## src/rtl/apb2axi_wr_burst_builder_if.sv

```systemverilog
// Bundles the command/data FIFO pops, the AXI AW/W/B channels and the completion
// port of the write burst builder. "master" is the builder side, "slave" the environment.
interface apb2axi_wr_burst_builder_if #(
    parameter int AXI_ID_W   = 4,
    parameter int AXI_ADDR_W = 32,
    parameter int AXI_DATA_W = 64,
    parameter int CMD_W      = 1 + AXI_ID_W + 3 + 8 + AXI_ADDR_W
);
    logic                    cmd_valid;
    logic                    cmd_ready;
    logic [CMD_W-1:0]        cmd_data;
    logic                    wd_valid;
    logic                    wd_ready;
    logic [AXI_DATA_W-1:0]   wd_data;
    logic [AXI_DATA_W/8-1:0] wd_strb;
    logic [AXI_ID_W-1:0]     awid;
    logic [AXI_ADDR_W-1:0]   awaddr;
    logic [7:0]              awlen;
    logic [2:0]              awsize;
    logic [1:0]              awburst;
    logic                    awlock;
    logic [3:0]              awcache;
    logic [2:0]              awprot;
    logic                    awvalid;
    logic                    awready;
    logic [AXI_DATA_W-1:0]   wdata;
    logic [AXI_DATA_W/8-1:0] wstrb;
    logic                    wlast;
    logic                    wvalid;
    logic                    wready;
    logic [AXI_ID_W-1:0]     bid;
    logic [1:0]              bresp;
    logic                    bvalid;
    logic                    bready;
    logic                    cpl_valid;
    logic [AXI_ID_W-1:0]     cpl_id;
    logic [1:0]              cpl_resp;
    logic                    cpl_ready;

    modport master (
        input  cmd_valid, cmd_data, output cmd_ready,
        input  wd_valid, wd_data, wd_strb, output wd_ready,
        output awid, awaddr, awlen, awsize, awburst, awlock, awcache, awprot, awvalid,
        input  awready,
        output wdata, wstrb, wlast, wvalid,
        input  wready,
        input  bid, bresp, bvalid, output bready,
        output cpl_valid, cpl_id, cpl_resp,
        input  cpl_ready
    );

    modport slave (
        output cmd_valid, cmd_data, input cmd_ready,
        output wd_valid, wd_data, wd_strb, input wd_ready,
        input  awid, awaddr, awlen, awsize, awburst, awlock, awcache, awprot, awvalid,
        output awready,
        input  wdata, wstrb, wlast, wvalid,
        output wready,
        output bid, bresp, bvalid, input bready,
        input  cpl_valid, cpl_id, cpl_resp,
        output cpl_ready
    );
endinterface

```

## src/rtl/apb2axi_wr_burst_builder.sv

```systemverilog
// Turns write commands into one AXI AW plus len+1 W beats each, and forwards
// B responses to the completion path while counting outstanding writes.
module apb2axi_wr_burst_builder #(
    parameter int AXI_ID_W        = 4,
    parameter int AXI_ADDR_W      = 32,
    parameter int AXI_DATA_W      = 64,
    parameter int MAX_OUTSTANDING = 4,
    parameter int CMD_W           = 1 + AXI_ID_W + 3 + 8 + AXI_ADDR_W
) (
    input  logic                               aclk,
    input  logic                               aresetn,
    apb2axi_wr_burst_builder_if.master         bus,
    output logic [3:0]                         outstanding,
    output logic                               cmd_drop,
    output logic                               b_unexp
);
    localparam int         LEN_LSB  = AXI_ADDR_W;
    localparam int         SIZE_LSB = AXI_ADDR_W + 8;
    localparam int         ID_LSB   = AXI_ADDR_W + 11;
    localparam logic [3:0] MAX_OUT  = 4'(MAX_OUTSTANDING);

    typedef enum logic [1:0] {S_IDLE = 2'd0, S_AW = 2'd1, S_W = 2'd2} state_t;

    state_t                state_q, state_d;
    logic [AXI_ID_W-1:0]   id_q, id_d;
    logic [2:0]            size_q, size_d;
    logic [7:0]            len_q, len_d;
    logic [AXI_ADDR_W-1:0] addr_q, addr_d;
    logic [7:0]            beat_cnt_q, beat_cnt_d;
    logic [3:0]            outstanding_q, outstanding_d;
    logic                  cmd_drop_q, cmd_drop_d;
    logic                  b_unexp_q, b_unexp_d;

    logic cmd_ready_w, cmd_hs, aw_hs, w_hs, b_hs, last_beat;

    assign last_beat = (beat_cnt_q == len_q);
    assign b_hs      = bus.bvalid & bus.cpl_ready;

    always_comb begin
        state_d     = state_q;
        id_d        = id_q;
        size_d      = size_q;
        len_d       = len_q;
        addr_d      = addr_q;
        beat_cnt_d  = beat_cnt_q;
        cmd_drop_d  = 1'b0;
        cmd_ready_w = 1'b0;
        cmd_hs      = 1'b0;
        aw_hs       = 1'b0;
        w_hs        = 1'b0;
        bus.awvalid  = 1'b0;
        bus.wvalid   = 1'b0;
        bus.wd_ready = 1'b0;
        case (state_q)
            S_IDLE: begin
                cmd_ready_w = (outstanding_q < MAX_OUT);
                cmd_hs      = bus.cmd_valid & cmd_ready_w;
                if (cmd_hs) begin
                    if (bus.cmd_data[CMD_W-1]) begin
                        id_d       = bus.cmd_data[ID_LSB +: AXI_ID_W];
                        size_d     = bus.cmd_data[SIZE_LSB +: 3];
                        len_d      = bus.cmd_data[LEN_LSB +: 8];
                        addr_d     = bus.cmd_data[AXI_ADDR_W-1:0];
                        beat_cnt_d = 8'd0;
                        state_d    = S_AW;
                    end else begin
                        cmd_drop_d = 1'b1;
                    end
                end
            end
            S_AW: begin
                bus.awvalid = 1'b1;
                aw_hs       = bus.awready;
                if (aw_hs) state_d = S_W;
            end
            S_W: begin
                bus.wvalid   = bus.wd_valid;
                bus.wd_ready = bus.wready;
                w_hs         = bus.wd_valid & bus.wready;
                if (w_hs) begin
                    beat_cnt_d = beat_cnt_q + 8'd1;
                    if (last_beat) state_d = S_IDLE;
                end
            end
            default: state_d = S_IDLE;
        endcase
    end

    // Simultaneous AW and B handshakes cancel; a B with nothing outstanding is flagged, not counted.
    always_comb begin
        outstanding_d = outstanding_q;
        b_unexp_d     = b_unexp_q;
        if (b_hs && (outstanding_q == 4'd0)) b_unexp_d = 1'b1;
        case ({aw_hs, b_hs})
            2'b10:   outstanding_d = outstanding_q + 4'd1;
            2'b01:   if (outstanding_q != 4'd0) outstanding_d = outstanding_q - 4'd1;
            default: outstanding_d = outstanding_q;
        endcase
    end

    always_ff @(posedge aclk or negedge aresetn) begin
        if (!aresetn) begin
            state_q       <= S_IDLE;
            id_q          <= '0;
            size_q        <= '0;
            len_q         <= '0;
            addr_q        <= '0;
            beat_cnt_q    <= '0;
            outstanding_q <= '0;
            cmd_drop_q    <= 1'b0;
            b_unexp_q     <= 1'b0;
        end else begin
            state_q       <= state_d;
            id_q          <= id_d;
            size_q        <= size_d;
            len_q         <= len_d;
            addr_q        <= addr_d;
            beat_cnt_q    <= beat_cnt_d;
            outstanding_q <= outstanding_d;
            cmd_drop_q    <= cmd_drop_d;
            b_unexp_q     <= b_unexp_d;
        end
    end

    assign bus.cmd_ready = cmd_ready_w;
    assign bus.awid      = id_q;
    assign bus.awaddr    = addr_q;
    assign bus.awlen     = len_q;
    assign bus.awsize    = size_q;
    assign bus.awburst   = 2'b01;
    assign bus.awlock    = 1'b0;
    assign bus.awcache   = 4'b0011;
    assign bus.awprot    = 3'b000;
    assign bus.wdata     = bus.wd_data;
    assign bus.wstrb     = bus.wd_strb;
    assign bus.wlast     = last_beat;
    assign bus.bready    = bus.cpl_ready;
    assign bus.cpl_valid = bus.bvalid;
    assign bus.cpl_id    = bus.bid;
    assign bus.cpl_resp  = bus.bresp;

    assign outstanding = outstanding_q;
    assign cmd_drop    = cmd_drop_q;
    assign b_unexp     = b_unexp_q;
endmodule

```

## src/flat_wrapper.sv

```systemverilog
// flat-port wrapper written by rule: the top's interface ports become plain ports
module apb2axi_wr_burst_builder_flat 
#(
    parameter int AXI_ID_W        = 4,
    parameter int AXI_ADDR_W      = 32,
    parameter int AXI_DATA_W      = 64,
    parameter int MAX_OUTSTANDING = 4,
    parameter int CMD_W           = 1 + AXI_ID_W + 3 + 8 + AXI_ADDR_W
)
  (aclk, aresetn, outstanding, cmd_drop, b_unexp, bus_cmd_valid, bus_cmd_data, bus_cmd_ready, bus_wd_valid, bus_wd_data, bus_wd_strb, bus_wd_ready, bus_awid, bus_awaddr, bus_awlen, bus_awsize, bus_awburst, bus_awlock, bus_awcache, bus_awprot, bus_awvalid, bus_awready, bus_wdata, bus_wstrb, bus_wlast, bus_wvalid, bus_wready, bus_bid, bus_bresp, bus_bvalid, bus_bready, bus_cpl_valid, bus_cpl_id, bus_cpl_resp, bus_cpl_ready);
  apb2axi_wr_burst_builder_if #(.AXI_ID_W(AXI_ID_W), .AXI_ADDR_W(AXI_ADDR_W), .AXI_DATA_W(AXI_DATA_W), .CMD_W(CMD_W)) bus_i ();
  input  logic aclk;
  input  logic aresetn;
  output logic [3:0] outstanding;
  output logic cmd_drop;
  output logic b_unexp;
  input wire logic [$bits(bus_i.cmd_valid)-1:0] bus_cmd_valid;
  input wire logic [$bits(bus_i.cmd_data)-1:0] bus_cmd_data;
  output wire logic [$bits(bus_i.cmd_ready)-1:0] bus_cmd_ready;
  input wire logic [$bits(bus_i.wd_valid)-1:0] bus_wd_valid;
  input wire logic [$bits(bus_i.wd_data)-1:0] bus_wd_data;
  input wire logic [$bits(bus_i.wd_strb)-1:0] bus_wd_strb;
  output wire logic [$bits(bus_i.wd_ready)-1:0] bus_wd_ready;
  output wire logic [$bits(bus_i.awid)-1:0] bus_awid;
  output wire logic [$bits(bus_i.awaddr)-1:0] bus_awaddr;
  output wire logic [$bits(bus_i.awlen)-1:0] bus_awlen;
  output wire logic [$bits(bus_i.awsize)-1:0] bus_awsize;
  output wire logic [$bits(bus_i.awburst)-1:0] bus_awburst;
  output wire logic [$bits(bus_i.awlock)-1:0] bus_awlock;
  output wire logic [$bits(bus_i.awcache)-1:0] bus_awcache;
  output wire logic [$bits(bus_i.awprot)-1:0] bus_awprot;
  output wire logic [$bits(bus_i.awvalid)-1:0] bus_awvalid;
  input wire logic [$bits(bus_i.awready)-1:0] bus_awready;
  output wire logic [$bits(bus_i.wdata)-1:0] bus_wdata;
  output wire logic [$bits(bus_i.wstrb)-1:0] bus_wstrb;
  output wire logic [$bits(bus_i.wlast)-1:0] bus_wlast;
  output wire logic [$bits(bus_i.wvalid)-1:0] bus_wvalid;
  input wire logic [$bits(bus_i.wready)-1:0] bus_wready;
  input wire logic [$bits(bus_i.bid)-1:0] bus_bid;
  input wire logic [$bits(bus_i.bresp)-1:0] bus_bresp;
  input wire logic [$bits(bus_i.bvalid)-1:0] bus_bvalid;
  output wire logic [$bits(bus_i.bready)-1:0] bus_bready;
  output wire logic [$bits(bus_i.cpl_valid)-1:0] bus_cpl_valid;
  output wire logic [$bits(bus_i.cpl_id)-1:0] bus_cpl_id;
  output wire logic [$bits(bus_i.cpl_resp)-1:0] bus_cpl_resp;
  input wire logic [$bits(bus_i.cpl_ready)-1:0] bus_cpl_ready;
  assign bus_i.cmd_valid = bus_cmd_valid;
  assign bus_i.cmd_data = bus_cmd_data;
  assign bus_cmd_ready = bus_i.cmd_ready;
  assign bus_i.wd_valid = bus_wd_valid;
  assign bus_i.wd_data = bus_wd_data;
  assign bus_i.wd_strb = bus_wd_strb;
  assign bus_wd_ready = bus_i.wd_ready;
  assign bus_awid = bus_i.awid;
  assign bus_awaddr = bus_i.awaddr;
  assign bus_awlen = bus_i.awlen;
  assign bus_awsize = bus_i.awsize;
  assign bus_awburst = bus_i.awburst;
  assign bus_awlock = bus_i.awlock;
  assign bus_awcache = bus_i.awcache;
  assign bus_awprot = bus_i.awprot;
  assign bus_awvalid = bus_i.awvalid;
  assign bus_i.awready = bus_awready;
  assign bus_wdata = bus_i.wdata;
  assign bus_wstrb = bus_i.wstrb;
  assign bus_wlast = bus_i.wlast;
  assign bus_wvalid = bus_i.wvalid;
  assign bus_i.wready = bus_wready;
  assign bus_i.bid = bus_bid;
  assign bus_i.bresp = bus_bresp;
  assign bus_i.bvalid = bus_bvalid;
  assign bus_bready = bus_i.bready;
  assign bus_cpl_valid = bus_i.cpl_valid;
  assign bus_cpl_id = bus_i.cpl_id;
  assign bus_cpl_resp = bus_i.cpl_resp;
  assign bus_i.cpl_ready = bus_cpl_ready;
  apb2axi_wr_burst_builder #(.AXI_ID_W(AXI_ID_W), .AXI_ADDR_W(AXI_ADDR_W), .AXI_DATA_W(AXI_DATA_W), .MAX_OUTSTANDING(MAX_OUTSTANDING), .CMD_W(CMD_W)) u_core (.aclk(aclk), .aresetn(aresetn), .bus(bus_i), .outstanding(outstanding), .cmd_drop(cmd_drop), .b_unexp(b_unexp));
endmodule
```

## config.mk

```make
export PLATFORM = asap7
export DESIGN_NAME = apb2axi_wr_burst_builder_flat
export DESIGN_NICKNAME = d
export VERILOG_FILES = /design/src/rtl/apb2axi_wr_burst_builder_if.sv /design/src/rtl/apb2axi_wr_burst_builder.sv /design/src/flat_wrapper.sv
export SDC_FILE = /design/constraint.sdc
export NUM_CORES = 1
export LEC_CHECK = 0
export ABC_AREA = 1
export BUFFER_PORTS_ARGS = -buffer_cell BUFx3_ASAP7_75t_R
export CAP_MARGIN = 30
export CORE_MARGIN = 1
export CORE_UTILIZATION = 40
export CORNER = TC
export CTS_CLUSTER_DIAMETER = 5
export DETAILED_ROUTE_END_ITERATION = 6
export GPL_TIMING_DRIVEN = 0
export PLACE_DENSITY = 0.75
export SYNTH_ARGS = -nofsm -noshare
export SYNTH_HDL_FRONTEND = slang
export SYNTH_SLANG_ARGS = --single-unit
```

## constraint.sdc

```tcl
# times in ps, capacitances in fF
create_clock -name aclk -period 280 [get_ports aclk]
set_clock_uncertainty 10 [all_clocks]
set_input_delay 0 -clock aclk [delete_from_list [all_inputs] [get_ports aclk]]
set_output_delay 0 -clock aclk [all_outputs]
set_load 0.5 [all_outputs]
```

## asap7_excerpts/config.mk

```make
# Excerpt of asap7/config.mk
# The design's config.mk overrides what is set with ?=.
export DONT_USE_CELLS          = *x1p*_ASAP7* *xp*_ASAP7*
export DONT_USE_CELLS          += SDF* ICG*
export IO_PLACER_H             ?= M4
export IO_PLACER_V             ?= M5
export MIN_ROUTING_LAYER       ?= M2
export MIN_CLK_ROUTING_LAYER   ?= M4
export MAX_ROUTING_LAYER       ?= M7
```

## asap7_excerpts/tech.lef

```lef
# Excerpt of asap7/lef/asap7_tech_1x_201209.lef
LAYER M1
  TYPE ROUTING ;
  DIRECTION VERTICAL ;
  PITCH 0.036 ;
  WIDTH 0.018 ;
END M1
LAYER M2
  TYPE ROUTING ;
  DIRECTION HORIZONTAL ;
  WIDTH 0.018 ;
  PITCH 0.045 0.036 ;
END M2
LAYER M3
  TYPE ROUTING ;
  DIRECTION VERTICAL ;
  PITCH 0.036 ;
  WIDTH 0.018 ;
END M3
LAYER M4
  TYPE ROUTING ;
  DIRECTION HORIZONTAL ;
  PITCH 0.048 ;
  WIDTH 0.024 ;
END M4
LAYER M5
  TYPE ROUTING ;
  DIRECTION VERTICAL ;
  PITCH 0.048 ;
  WIDTH 0.024 ;
END M5
LAYER M6
  TYPE ROUTING ;
  DIRECTION HORIZONTAL ;
  PITCH 0.064 ;
  WIDTH 0.032 ;
END M6
LAYER M7
  TYPE ROUTING ;
  DIRECTION VERTICAL ;
  PITCH 0.064 ;
  WIDTH 0.032 ;
  TYPE ROUTING ;
  DIRECTION VERTICAL ;
END M7
# Excerpt of asap7/lef/asap7sc7p5t_28_R_1x_220121a.lef
SITE asap7sc7p5t
  CLASS CORE ;
  SIZE 0.054 BY 0.270 ;
END asap7sc7p5t
```

## asap7_excerpts/setRC.tcl

```tcl
# Excerpt of asap7/setRC.tcl
# kohm/um and fF/um, for estimates until the routed wires are extracted.
set_layer_rc -layer M2 -resistance 4.62311E-02 -capacitance 1.84542E-01
set_layer_rc -layer M3 -resistance 3.63251E-02 -capacitance 1.53955E-01
set_layer_rc -layer M4 -resistance 2.03083E-02 -capacitance 1.89434E-01
set_layer_rc -layer M5 -resistance 1.93005E-02 -capacitance 1.71593E-01
set_layer_rc -layer M6 -resistance 1.18619E-02 -capacitance 1.76146E-01
set_layer_rc -layer M7 -resistance 1.25311E-02 -capacitance 1.47030E-01
set_wire_rc -signal -resistance 3.23151E-02 -capacitance 1.73323E-01
set_wire_rc -clock -resistance 5.13971E-02 -capacitance 1.44549E-01
```

## asap7_excerpts/cells.lib

```liberty
/* Excerpt of the cell library that the flow read, with its values unchanged. It holds, for a
   selection of cell families, the type with the most instances after synthesis. It also covers part
   of the worst setup path after synthesis. Some of that path's arcs have their delay table, with
   only the index points near the path's slews and loads. Of an arc's conditions, only those that
   set its delay on the path are kept. All files have the units and conditions of the first.
   Everything else is left out. */
/* asap7/lib/NLDM/asap7sc7p5t_AO_RVT_TT_nldm_211120.lib.gz */
library (asap7sc7p5t_AO_RVT_TT_nldm_211120) {
  delay_model : table_lookup;
  capacitive_load_unit (1,ff);
  leakage_power_unit : "1pW";
  time_unit : "1ps";
  voltage_unit : "1V";
  nom_temperature : 25;
  nom_voltage : 0.7;
  operating_conditions (PVT_0P7V_25C) {
    process : 1;
    temperature : 25;
    voltage : 0.7;
  }
  lu_table_template (delay_template_7x7_x1) {
    variable_1 : input_net_transition;
    variable_2 : total_output_net_capacitance;
  }
  cell (AO21x2_ASAP7_75t_R) {
    area : 0.10206;
    pin (Y) {
      direction : output;
      function : "(A1 * A2) + (B)";
      timing () {
        related_pin : "A1";
        timing_sense : positive_unate;
        timing_type : combinational;
        cell_fall (delay_template_7x7_x1) {
          index_1 ("20, 40, 80");
          index_2 ("1.44, 2.88, 5.76");
          values ( \
            "28.9825, 32.4551, 38.2093", \
            "35.1656, 38.66, 44.4161", \
            "44.5791, 48.2551, 54.2084" \
          );
        }
      }
    }
    pin (A1) {
      direction : input;
      capacitance : 0.556339;
    }
    pin (A2) {
      direction : input;
      capacitance : 0.5718;
    }
    pin (B) {
      direction : input;
      capacitance : 0.572446;
    }
  }
}
/* asap7/lib/NLDM/asap7sc7p5t_INVBUF_RVT_TT_nldm_220122.lib.gz */
library (asap7sc7p5t_INVBUF_RVT_TT_nldm_211120) {
  lu_table_template (delay_template_7x7_x1) {
    variable_1 : input_net_transition;
    variable_2 : total_output_net_capacitance;
  }
  cell (BUFx2_ASAP7_75t_R) {
    area : 0.0729;
    leakage_power () {
      value : 136.426;
    }
    pin (Y) {
      direction : output;
      function : "A";
    }
    pin (A) {
      direction : input;
      capacitance : 0.534279;
    }
  }
  cell (INVx1_ASAP7_75t_R) {
    area : 0.04374;
    leakage_power () {
      value : 51.1588;
    }
    pin (Y) {
      direction : output;
      function : "!A";
      timing () {
        related_pin : "A";
        timing_sense : negative_unate;
        timing_type : combinational;
        cell_rise (delay_template_7x7_x1) {
          index_1 ("20, 40");
          index_2 ("1.44, 2.88");
          values ( \
            "15.2686, 21.1646", \
            "20.6986, 28.2361" \
          );
        }
      }
    }
    pin (A) {
      direction : input;
      capacitance : 0.619928;
    }
  }
}
/* asap7/lib/NLDM/asap7sc7p5t_SEQ_RVT_TT_nldm_220123.lib */
library (asap7sc7p5t_SEQ_RVT_TT_nldm_220123) {
  lu_table_template (delay_template_7x7) {
    variable_1 : input_net_transition;
    variable_2 : total_output_net_capacitance;
  }
  cell (DFFASRHQNx1_ASAP7_75t_R) {
    area : 0.37908;
    leakage_power () {
      value : 288.555;
    }
    pin (QN) {
      direction : output;
      function : "IQN";
      timing () {
        related_pin : "CLK";
        timing_sense : non_unate;
        timing_type : rising_edge;
        cell_fall (delay_template_7x7) {
          index_1 ("5, 10, 20");
          index_2 ("2.88, 5.76");
          values ( \
            "67.2161, 80.6453", \
            "68.9454, 82.3745", \
            "72.3062, 85.7377" \
          );
        }
      }
    }
    pin (CLK) {
      direction : input;
      capacitance : 0.462899;
    }
    pin (D) {
      direction : input;
      capacitance : 0.561679;
    }
    pin (RESETN) {
      direction : input;
      capacitance : 0.73979;
    }
    pin (SETN) {
      direction : input;
      capacitance : 1.07945;
    }
    ff (IQN,IQNN) {
      clear : "!SETN";
      clocked_on : "CLK";
      next_state : "!D";
      preset : "!RESETN";
    }
  }
}
/* asap7/lib/NLDM/asap7sc7p5t_SIMPLE_RVT_TT_nldm_211120.lib.gz */
library (asap7sc7p5t_SIMPLE_RVT_TT_nldm_211120) {
  lu_table_template (delay_template_7x7_x1) {
    variable_1 : input_net_transition;
    variable_2 : total_output_net_capacitance;
  }
  cell (NOR2x2_ASAP7_75t_R) {
    area : 0.1458;
    pin (Y) {
      direction : output;
      function : "(!A * !B)";
      timing () {
        related_pin : "B";
        timing_sense : negative_unate;
        timing_type : combinational;
        cell_rise (delay_template_7x7_x1) {
          index_1 ("10, 20, 40");
          index_2 ("1.44, 2.88");
          values ( \
            "9.89096, 12.8734", \
            "12.4282, 16.01", \
            "15.8227, 20.4957" \
          );
        }
      }
    }
    pin (A) {
      direction : input;
      capacitance : 1.93079;
    }
    pin (B) {
      direction : input;
      capacitance : 2.05083;
    }
  }
  cell (XNOR2x1_ASAP7_75t_R) {
    area : 0.17496;
    pin (Y) {
      direction : output;
      function : "(A * B) + (!A * !B)";
      timing () {
        related_pin : "A";
        timing_sense : positive_unate;
        timing_type : combinational;
        when : "B";
        cell_fall (delay_template_7x7_x1) {
          index_1 ("20, 40");
          index_2 ("1.44, 2.88, 5.76");
          values ( \
            "24.9484, 29.152, 37.3107", \
            "30.2574, 34.5572, 42.8573" \
          );
        }
      }
    }
    pin (A) {
      direction : input;
      capacitance : 1.51956;
    }
    pin (B) {
      direction : input;
      capacitance : 1.51635;
    }
  }
}
```

# Word level (Yosys, flattened, before mapping)
# Index checks and enable logic that the tools add are counted.
[word_totals]
reg_bits = 63
input_bits = 134
output_inout_bits = 148
word_cells = 57
[classes]
addsub = 3
magnitude_cmp = 1
n_eq_ne = 11
mux = 20
n_bitwise = 3
n_reduce_logical = 10
[op_table]
columns = ["op", "n"]
rows = [
  ["$mux W8", 3],
  ["$pmux W8 S2", 1],
  ["$mux W2", 5],
  ["$add A8 B1 Y8 const B", 1],
  ["$eq A8 B8 Y1", 1],
  ["$mux W1", 8],
  ["$pmux W4 S2", 1],
  ["$ne A2 B1 Y1 const B", 3],
  ["$ne A2 B2 Y1 const B", 3],
  ["$pmux W2 S3", 1],
  ["$reduce_and A5 Y1", 1],
  ["$add A4 B1 Y4 const B", 1],
  ["$eq A2 B1 Y1 const B", 2],
  ["$eq A2 B2 Y1 const B", 2],
  ["$logic_not A4 Y1", 1],
  ["$lt A4 B3 Y1 const B", 1],
  ["$mux W4", 1],
  ["$reduce_and A4 Y1", 1],
  ["$reduce_bool A2 Y1", 2],
  ["$reduce_bool A4 Y1", 1],
  ["$sub A4 B1 Y4 const B", 1],
  ["$and A1 B1 Y1", 3],
  ["$reduce_and A3 Y1", 1],
  ["$logic_not A2 Y1", 1],
  ["other kinds (2)", 2],
]

# Depth between registers and ports, before layout
[logic_depth]
ltp_word = 5
mapped_depth = 8
depth_no_buf = 8

# Worst setup path after synthesis
# Ideal clock, no wire load.
[synth_timing]
path_type = "reg-to-reg"
start = "register u_core.state_q[1]"
end = "register u_core.outstanding_q[2], in the netlist u_core.outstanding[2]"
setup_ps = 23.2
t_arrival_ps = 251.2
required_time_ps = 246.8
slack_ps = -4.4
path_stages_with_launch = 9
path_buffers = 0
period_less_slack_ps = 284.4
path_cell_list = "DFFASRHQNx1 -> INVx4 -> NOR2x2 -> AO21x2 -> INVx1 -> FAx1 -> XNOR2x1 -> NOR2x2 -> XOR2x1"
[synth_via]
elab_chain_cells = 5
elab_cells_between_ends = 8
cone_classes = "eq/ne: 4; mux: 2; reduce/logical: 2"
[synth_rtl]
columns = ["item", "line", "rtl"]
rows = [
  ["start, declared", "apb2axi_wr_burst_builder.sv:24", "state_t state_q, state_d;"],
  ["start signal, assigned", "apb2axi_wr_burst_builder.sv:113", "state_q <= state_d;"],
  ["$eq A2 B1 Y1 (*)", "apb2axi_wr_burst_builder.sv:54", "case (state_q)"],
  ["$mux W1 (*)", "apb2axi_wr_burst_builder.sv:54", ""],
  ["$eq A2 B1 Y1 or $eq A2 B2 Y1 (tied branches)", "apb2axi_wr_burst_builder.sv:94", "case ({aw_hs, b_hs})"],
  ["$ne A2 B1 Y1 (no source line) or $reduce_bool A2 Y1 (tied branches)", "-", ""],
  ["$reduce_and A2 Y1 (no source line)", "-", ""],
  ["end signal, assigned", "apb2axi_wr_burst_builder.sv:119", "outstanding_q <= outstanding_d;"],
  ["end, declared", "apb2axi_wr_burst_builder.sv:30", "logic [3:0] outstanding_q, outstanding_d;"],
]
# Mark *: on every way between the ends. The rest lies on a longest branch, timed or not.
# A chain may end at the register's enable or synchronous reset.

# Worst setup path in the final report
# Ends and elaborated chain as after synthesis.

# The excerpt's cells in the synthesized netlist
[synth_cell_usage]
columns = ["cell", "n", "total_area_um2"]
rows = [
  ["BUFx2", 93, 6.780],
  ["INVx1", 64, 2.799],
  ["DFFASRHQNx1", 63, 23.882],
  ["NOR2x2", 6, 0.875],
  ["XNOR2x1", 1, 0.175],
  ["AO21x2", 1, 0.102],
  ["types not in the excerpt (29)", 177, 18.123],
  ["total", 405, 52.736],
]

# Worst setup path after synthesis, arc by arc
# Ideal clock, no wire load.
[synth_launch]
path_type = "reg-to-reg"
launch_clock_arrival_ps = 0.0
[synth_path_arcs]
columns = ["cell", "pins", "edges", "in_slew_ps", "fanout", "load_cap_fF", "cell_delay_ps"]
rows = [
  ["DFFASRHQNx1", "CLK->QN", "rise->fall", 0.0, 3, 5.25, 76.6],
  ["INVx4", "A->Y", "fall->rise", 53.2, 3, 3.23, 17.4],
  ["NOR2x2", "B->Y", "rise->fall", 19.9, 4, 3.66, 16.3],
  ["AO21x2", "A1->Y", "fall->fall", 29.5, 4, 4.22, 38.1],
  ["INVx1", "A->Y", "fall->rise", 20.7, 1, 1.49, 15.7],
  ["FAx1", "CI->CON", "rise->fall", 18.4, 1, 1.52, 23.2],
  ["XNOR2x1", "A->Y", "fall->fall", 36.0, 1, 2.04, 31.0],
  ["NOR2x2", "B->Y", "fall->rise", 22.9, 1, 1.52, 13.1],
  ["XOR2x1", "A->Y", "rise->rise", 15.4, 1, 0.56, 20.0],
]
[synth_path_end]
t_arrival_ps = 251.2
required_time_ps = 246.8
slack_ps = -4.4

==> impl_metrics.py <==
metrics = {
    "yosys": {
        "synth_top_area_share": 0.4529,
        "netlist_area_um2": 52.74,
        "ys_top_cells_by_area": "DFFASRHQNx1 (45%), BUFx2 (13%), NOR2x1 (9.1%)",
        "synth_comb_area_leader": "buffers and inverters",
        "synth_largest_area_cell": "DFFASRHQNx1",
        "synth_compound_area_frac": 0.1136,
        "synthSimpleGateAreaFrac": 0.1816,
        "seq_area_frac_synth": 0.4529,
        "synth_fa_ha_area_frac": 0.003871,
        "syn_inst": 405,
        "ys.warnings.count": 1,
        "avgSynthCellArea_um2": 0.1302,
        "ys_types": 35,
        "synthXorXnorAreaFrac": 0.04617,
        "ys_seq_elements": 63,
    },
    "finish": {
        "multi_input_area_um2": 18.57,
        "finish.utilization": 0.7299,
        "final_cell_mix": "BUFx2 (308), BUFx3 (218), TIEHIx1 (66)",
        "final_area_um2": 94.76,
        "final_common_cell": "BUFx2",
        "fillers": 593,
        "antennaDiodeCount": 0,
        "seq_area_um2": 23.88,
        "area_growth_syn_to_layout_pct": 79.68,
        "nets": 1051,
        "drive_above_1_share": 0.6319,
    },
    "placement": {
        "hpwlAfterDp_um": 1071,
        "io_buffers": 193,
        "post-place-ws_ps": -12.68,
        "routabilityCongestion": 0.5576,
        "dpl_cell_area_um2": 75.19,
    },
    "routing": {
        "wl_um": 1644,
        "drtPass1Iterations": 4,
        "drc_errors": 0,
        "detailroute.via_count": 5459,
        "drt-wirelength-per-cell_um": 1.636,
        "drt-initial-drc-count": 84,
        "post_drt_via_cell_ratio": 5.432,
        "drtAntennaViolNets": 0,
    },
    "hold_path": {
        "hp-class": "in2async",
    },
    "clocking": {
        "clkSinkCount": 63,
        "cts_buffer_depth": 2,
        "numCtsBuffers": 9,
        "cts_max_level": 3,
        "cts_tree": "done",
        "clk_latency_ps": 60,
        "clockRootBuffer": "BUFx4",
        "clkTransAtPathRegs_ps": 19,
    },
    "critical_path": {
        "path_buf_inv": 3,
        "cp_top_family": "flip-flops",
        "worstPathArrival_ps": 309,
        "worst_ep_required_time_ps": 313,
        "crit_fanout": 4,
        "path_cells": "BUFx3 > INVx4 > NOR2x2 > AO21x2 > INVx2 > FAx1 > XNOR2x1 > NOR2x2 > XOR2x1",
        "slowest_stage": "DFFASRHQNx1",
        "crit_top_cell": "NOR2x2",
        "cp-end-kind": "flip-flop",
        "worstSetupPathType": "reg2reg",
        "start_kind": "flip-flop",
        "crit_path_max_incr_delay_ps": 63,
    },
    "power_and_ir_drop": {
        "sequentialPowerShare": 0.383,
        "internal-power_mw": 0.5485,
        "combPwrFrac": 0.379,
        "p_total_mw": 0.7830,
        "p_sw_mw": 0.2345,
        "p_sw_frac": 0.2995,
        "powerDensity_nw_per_um2": 8264,
        "ir_worst_vdd_v": 0.003351,
        "leakage_nw": 89.85,
        "clkPwrFrac": 0.238,
    },
    "run": {
        "cap_violations": 0,
    },
    "global_routing": {
        "grt_use_total": 0.09940,
        "overflow": 0,
        "grt_max_degree": 64,
        "grt_pass1_vias": 5300,
        "grt_pass1_wl_um": 2336,
    },
    "timing": {
        "slew_violations": 0,
        "hold_viol": 0,
        "finalCritPeriodShare": 0.9855,
        "setup_viol": 0,
        "clock.fmax_mhz": 3624,
        "worst_slew_pin_slew_ps": 169.7,
        "post-route-min-period_ps": 275.9,
        "slew_headroom": 0.4696,
        "setup_ws_ps": 4.064,
        "rsz0062_at_grt": "yes",
    },
    "floorplanning": {
        "start_util": 0.4062,
        "die_area_um2": 181.8,
        "rows": 42,
        "ioPinCount": 282,
        "die_y_um": 13.48,
        "die_x_um": 13.48,
        "core_area_um2": 129.8,
    },
    "run_status": {
        "status": "completed",
    },
}
## logic make-up (layout without fill, tap and decap cells)
group / after synthesis / after routing
buffers and inverters: 167 / 610
AND/OR/NAND/NOR: 93 / 95
AO/OA/AOI/OAI: 64 / 64
flip-flops: 63 / 63
XOR/XNOR: 15 / 15
other: 2 / 73
adder cells (fa/ha/maj): 1 / 1
## power by group through the flow
| stage | sequential (mW) | clock (mW) | combinational (mW) |
|---|---|---|---|
| 2_1_floorplan | 0.304 | 0 | 0.143 |
| 3_3_place_gp | 0.308 | 0 | 0.215 |
| 3_5_place_dp | 0.310 | 0 | 0.219 |
| 4_1_cts | 0.302 | 0.189 | 0.255 |
| 5_1_grt | 0.302 | 0.199 | 0.311 |
| 6_report | 0.300 | 0.186 | 0.297 |
## path summary, 6_finish.rpt
check                                   from               endpoint  slack, ps  cells after the start
max                        u_core.state_q[1]  u_core.outstanding[2]          4                      9
min                                  aresetn         u_core.b_unexp          2                      6
max reg2reg                u_core.state_q[1]  u_core.outstanding[2]          4                      9
min reg2reg                   u_core.b_unexp         u_core.b_unexp         48                      1
max in group asynchronous            aresetn   u_core.beat_cnt_q[4]        192                      6
min in group aclk                bus_awready      u_core.state_q[0]          8                      6
## layout make-up
| class | instances | share of cell area |
|---|---|---|
| tap | 84 | 0.02585 |
| multi-input combinational | 175 | 0.1960 |
| buffer | 100 | 0.08032 |
| timing repair buffer | 427 | 0.3627 |
| clock buffer | 16 | 0.01723 |
| sequential | 63 | 0.2520 |
| tie | 73 | 0.03370 |
| inverter | 67 | 0.03216 |
## worst register-to-register path, stage by stage, from the launching register on
cell and delay (ps):
DFFASRHQNx1 63, BUFx3 26, INVx4 9, NOR2x2 14, AO21x2 36, INVx2 11
FAx1 22, XNOR2x1 32, NOR2x2 14, XOR2x1 21
## repair_timing
action                     in CTS  in global routing
setup buffers                   3                 19
setup endpoints to repair       2                 52
hold buffers                  155                 56
pin swaps                       0                  7
hold endpoints to repair      120                 29
gates cloned                    0                  3
## sequential cells by signal, indices dropped and copies added, names as in the netlist
name                cells
u_core.b_unexp          1
u_core.bus.awsize       3
u_core.bus.awaddr      32
u_core.beat_cnt_q       8
u_core.outstanding      4
u_core.bus.awlen        8
u_core.bus.awid         4
u_core.cmd_drop         1
u_core.state_q          2
## layer usage
metal	wire length (µm)	vias up	GRT usage
M1	-	2078	-
M2	496	2739	0.1828
M3	800	482	0.2010
M4	214	160	0.05145
M5	133	0	0.05540
M6	0	0	0
M7	0	-	0
## metrics by stage
step	hold WS, ps	cells	TNS, ps
final	1.917	1005	0
after global routing	4.007	1005	-5.578
after CTS	-19.76	927	0
after detailed placement	13.50	753	-20.40
after global placement	13.11	753	-10.26
after floorplan	-31.16	476	-1.015
## synth_stat cells
library cell,n
INVx1,64
TIEHIx1,1
AND3x1,3
OA21x2,2
BUFx3,4
AO21x2,1
NOR2x1,55
OR4x1,2
FAx1,1
XOR2x1,1
BUFx2,93
XNOR2x1,1
NAND2x2,6
NOR3x2,1
OR4x2,1
BUFx6f,2
NAND3x1,2
XOR2x2,12
BUFx4f,1
AO21x1,52
XNOR2x2,1
INVx4,1
NAND2x1,9
OAI21x1,4
INVx2,1
INVx3,1
OAI22x1,3
NOR3x1,3
OR3x1,2
AOI21x1,2
NOR2x2,6
OR2x2,1
DFFASRHQNx1,63
AND2x4,2
TIELOx1,1
Power figures use the tool's default switching activity.
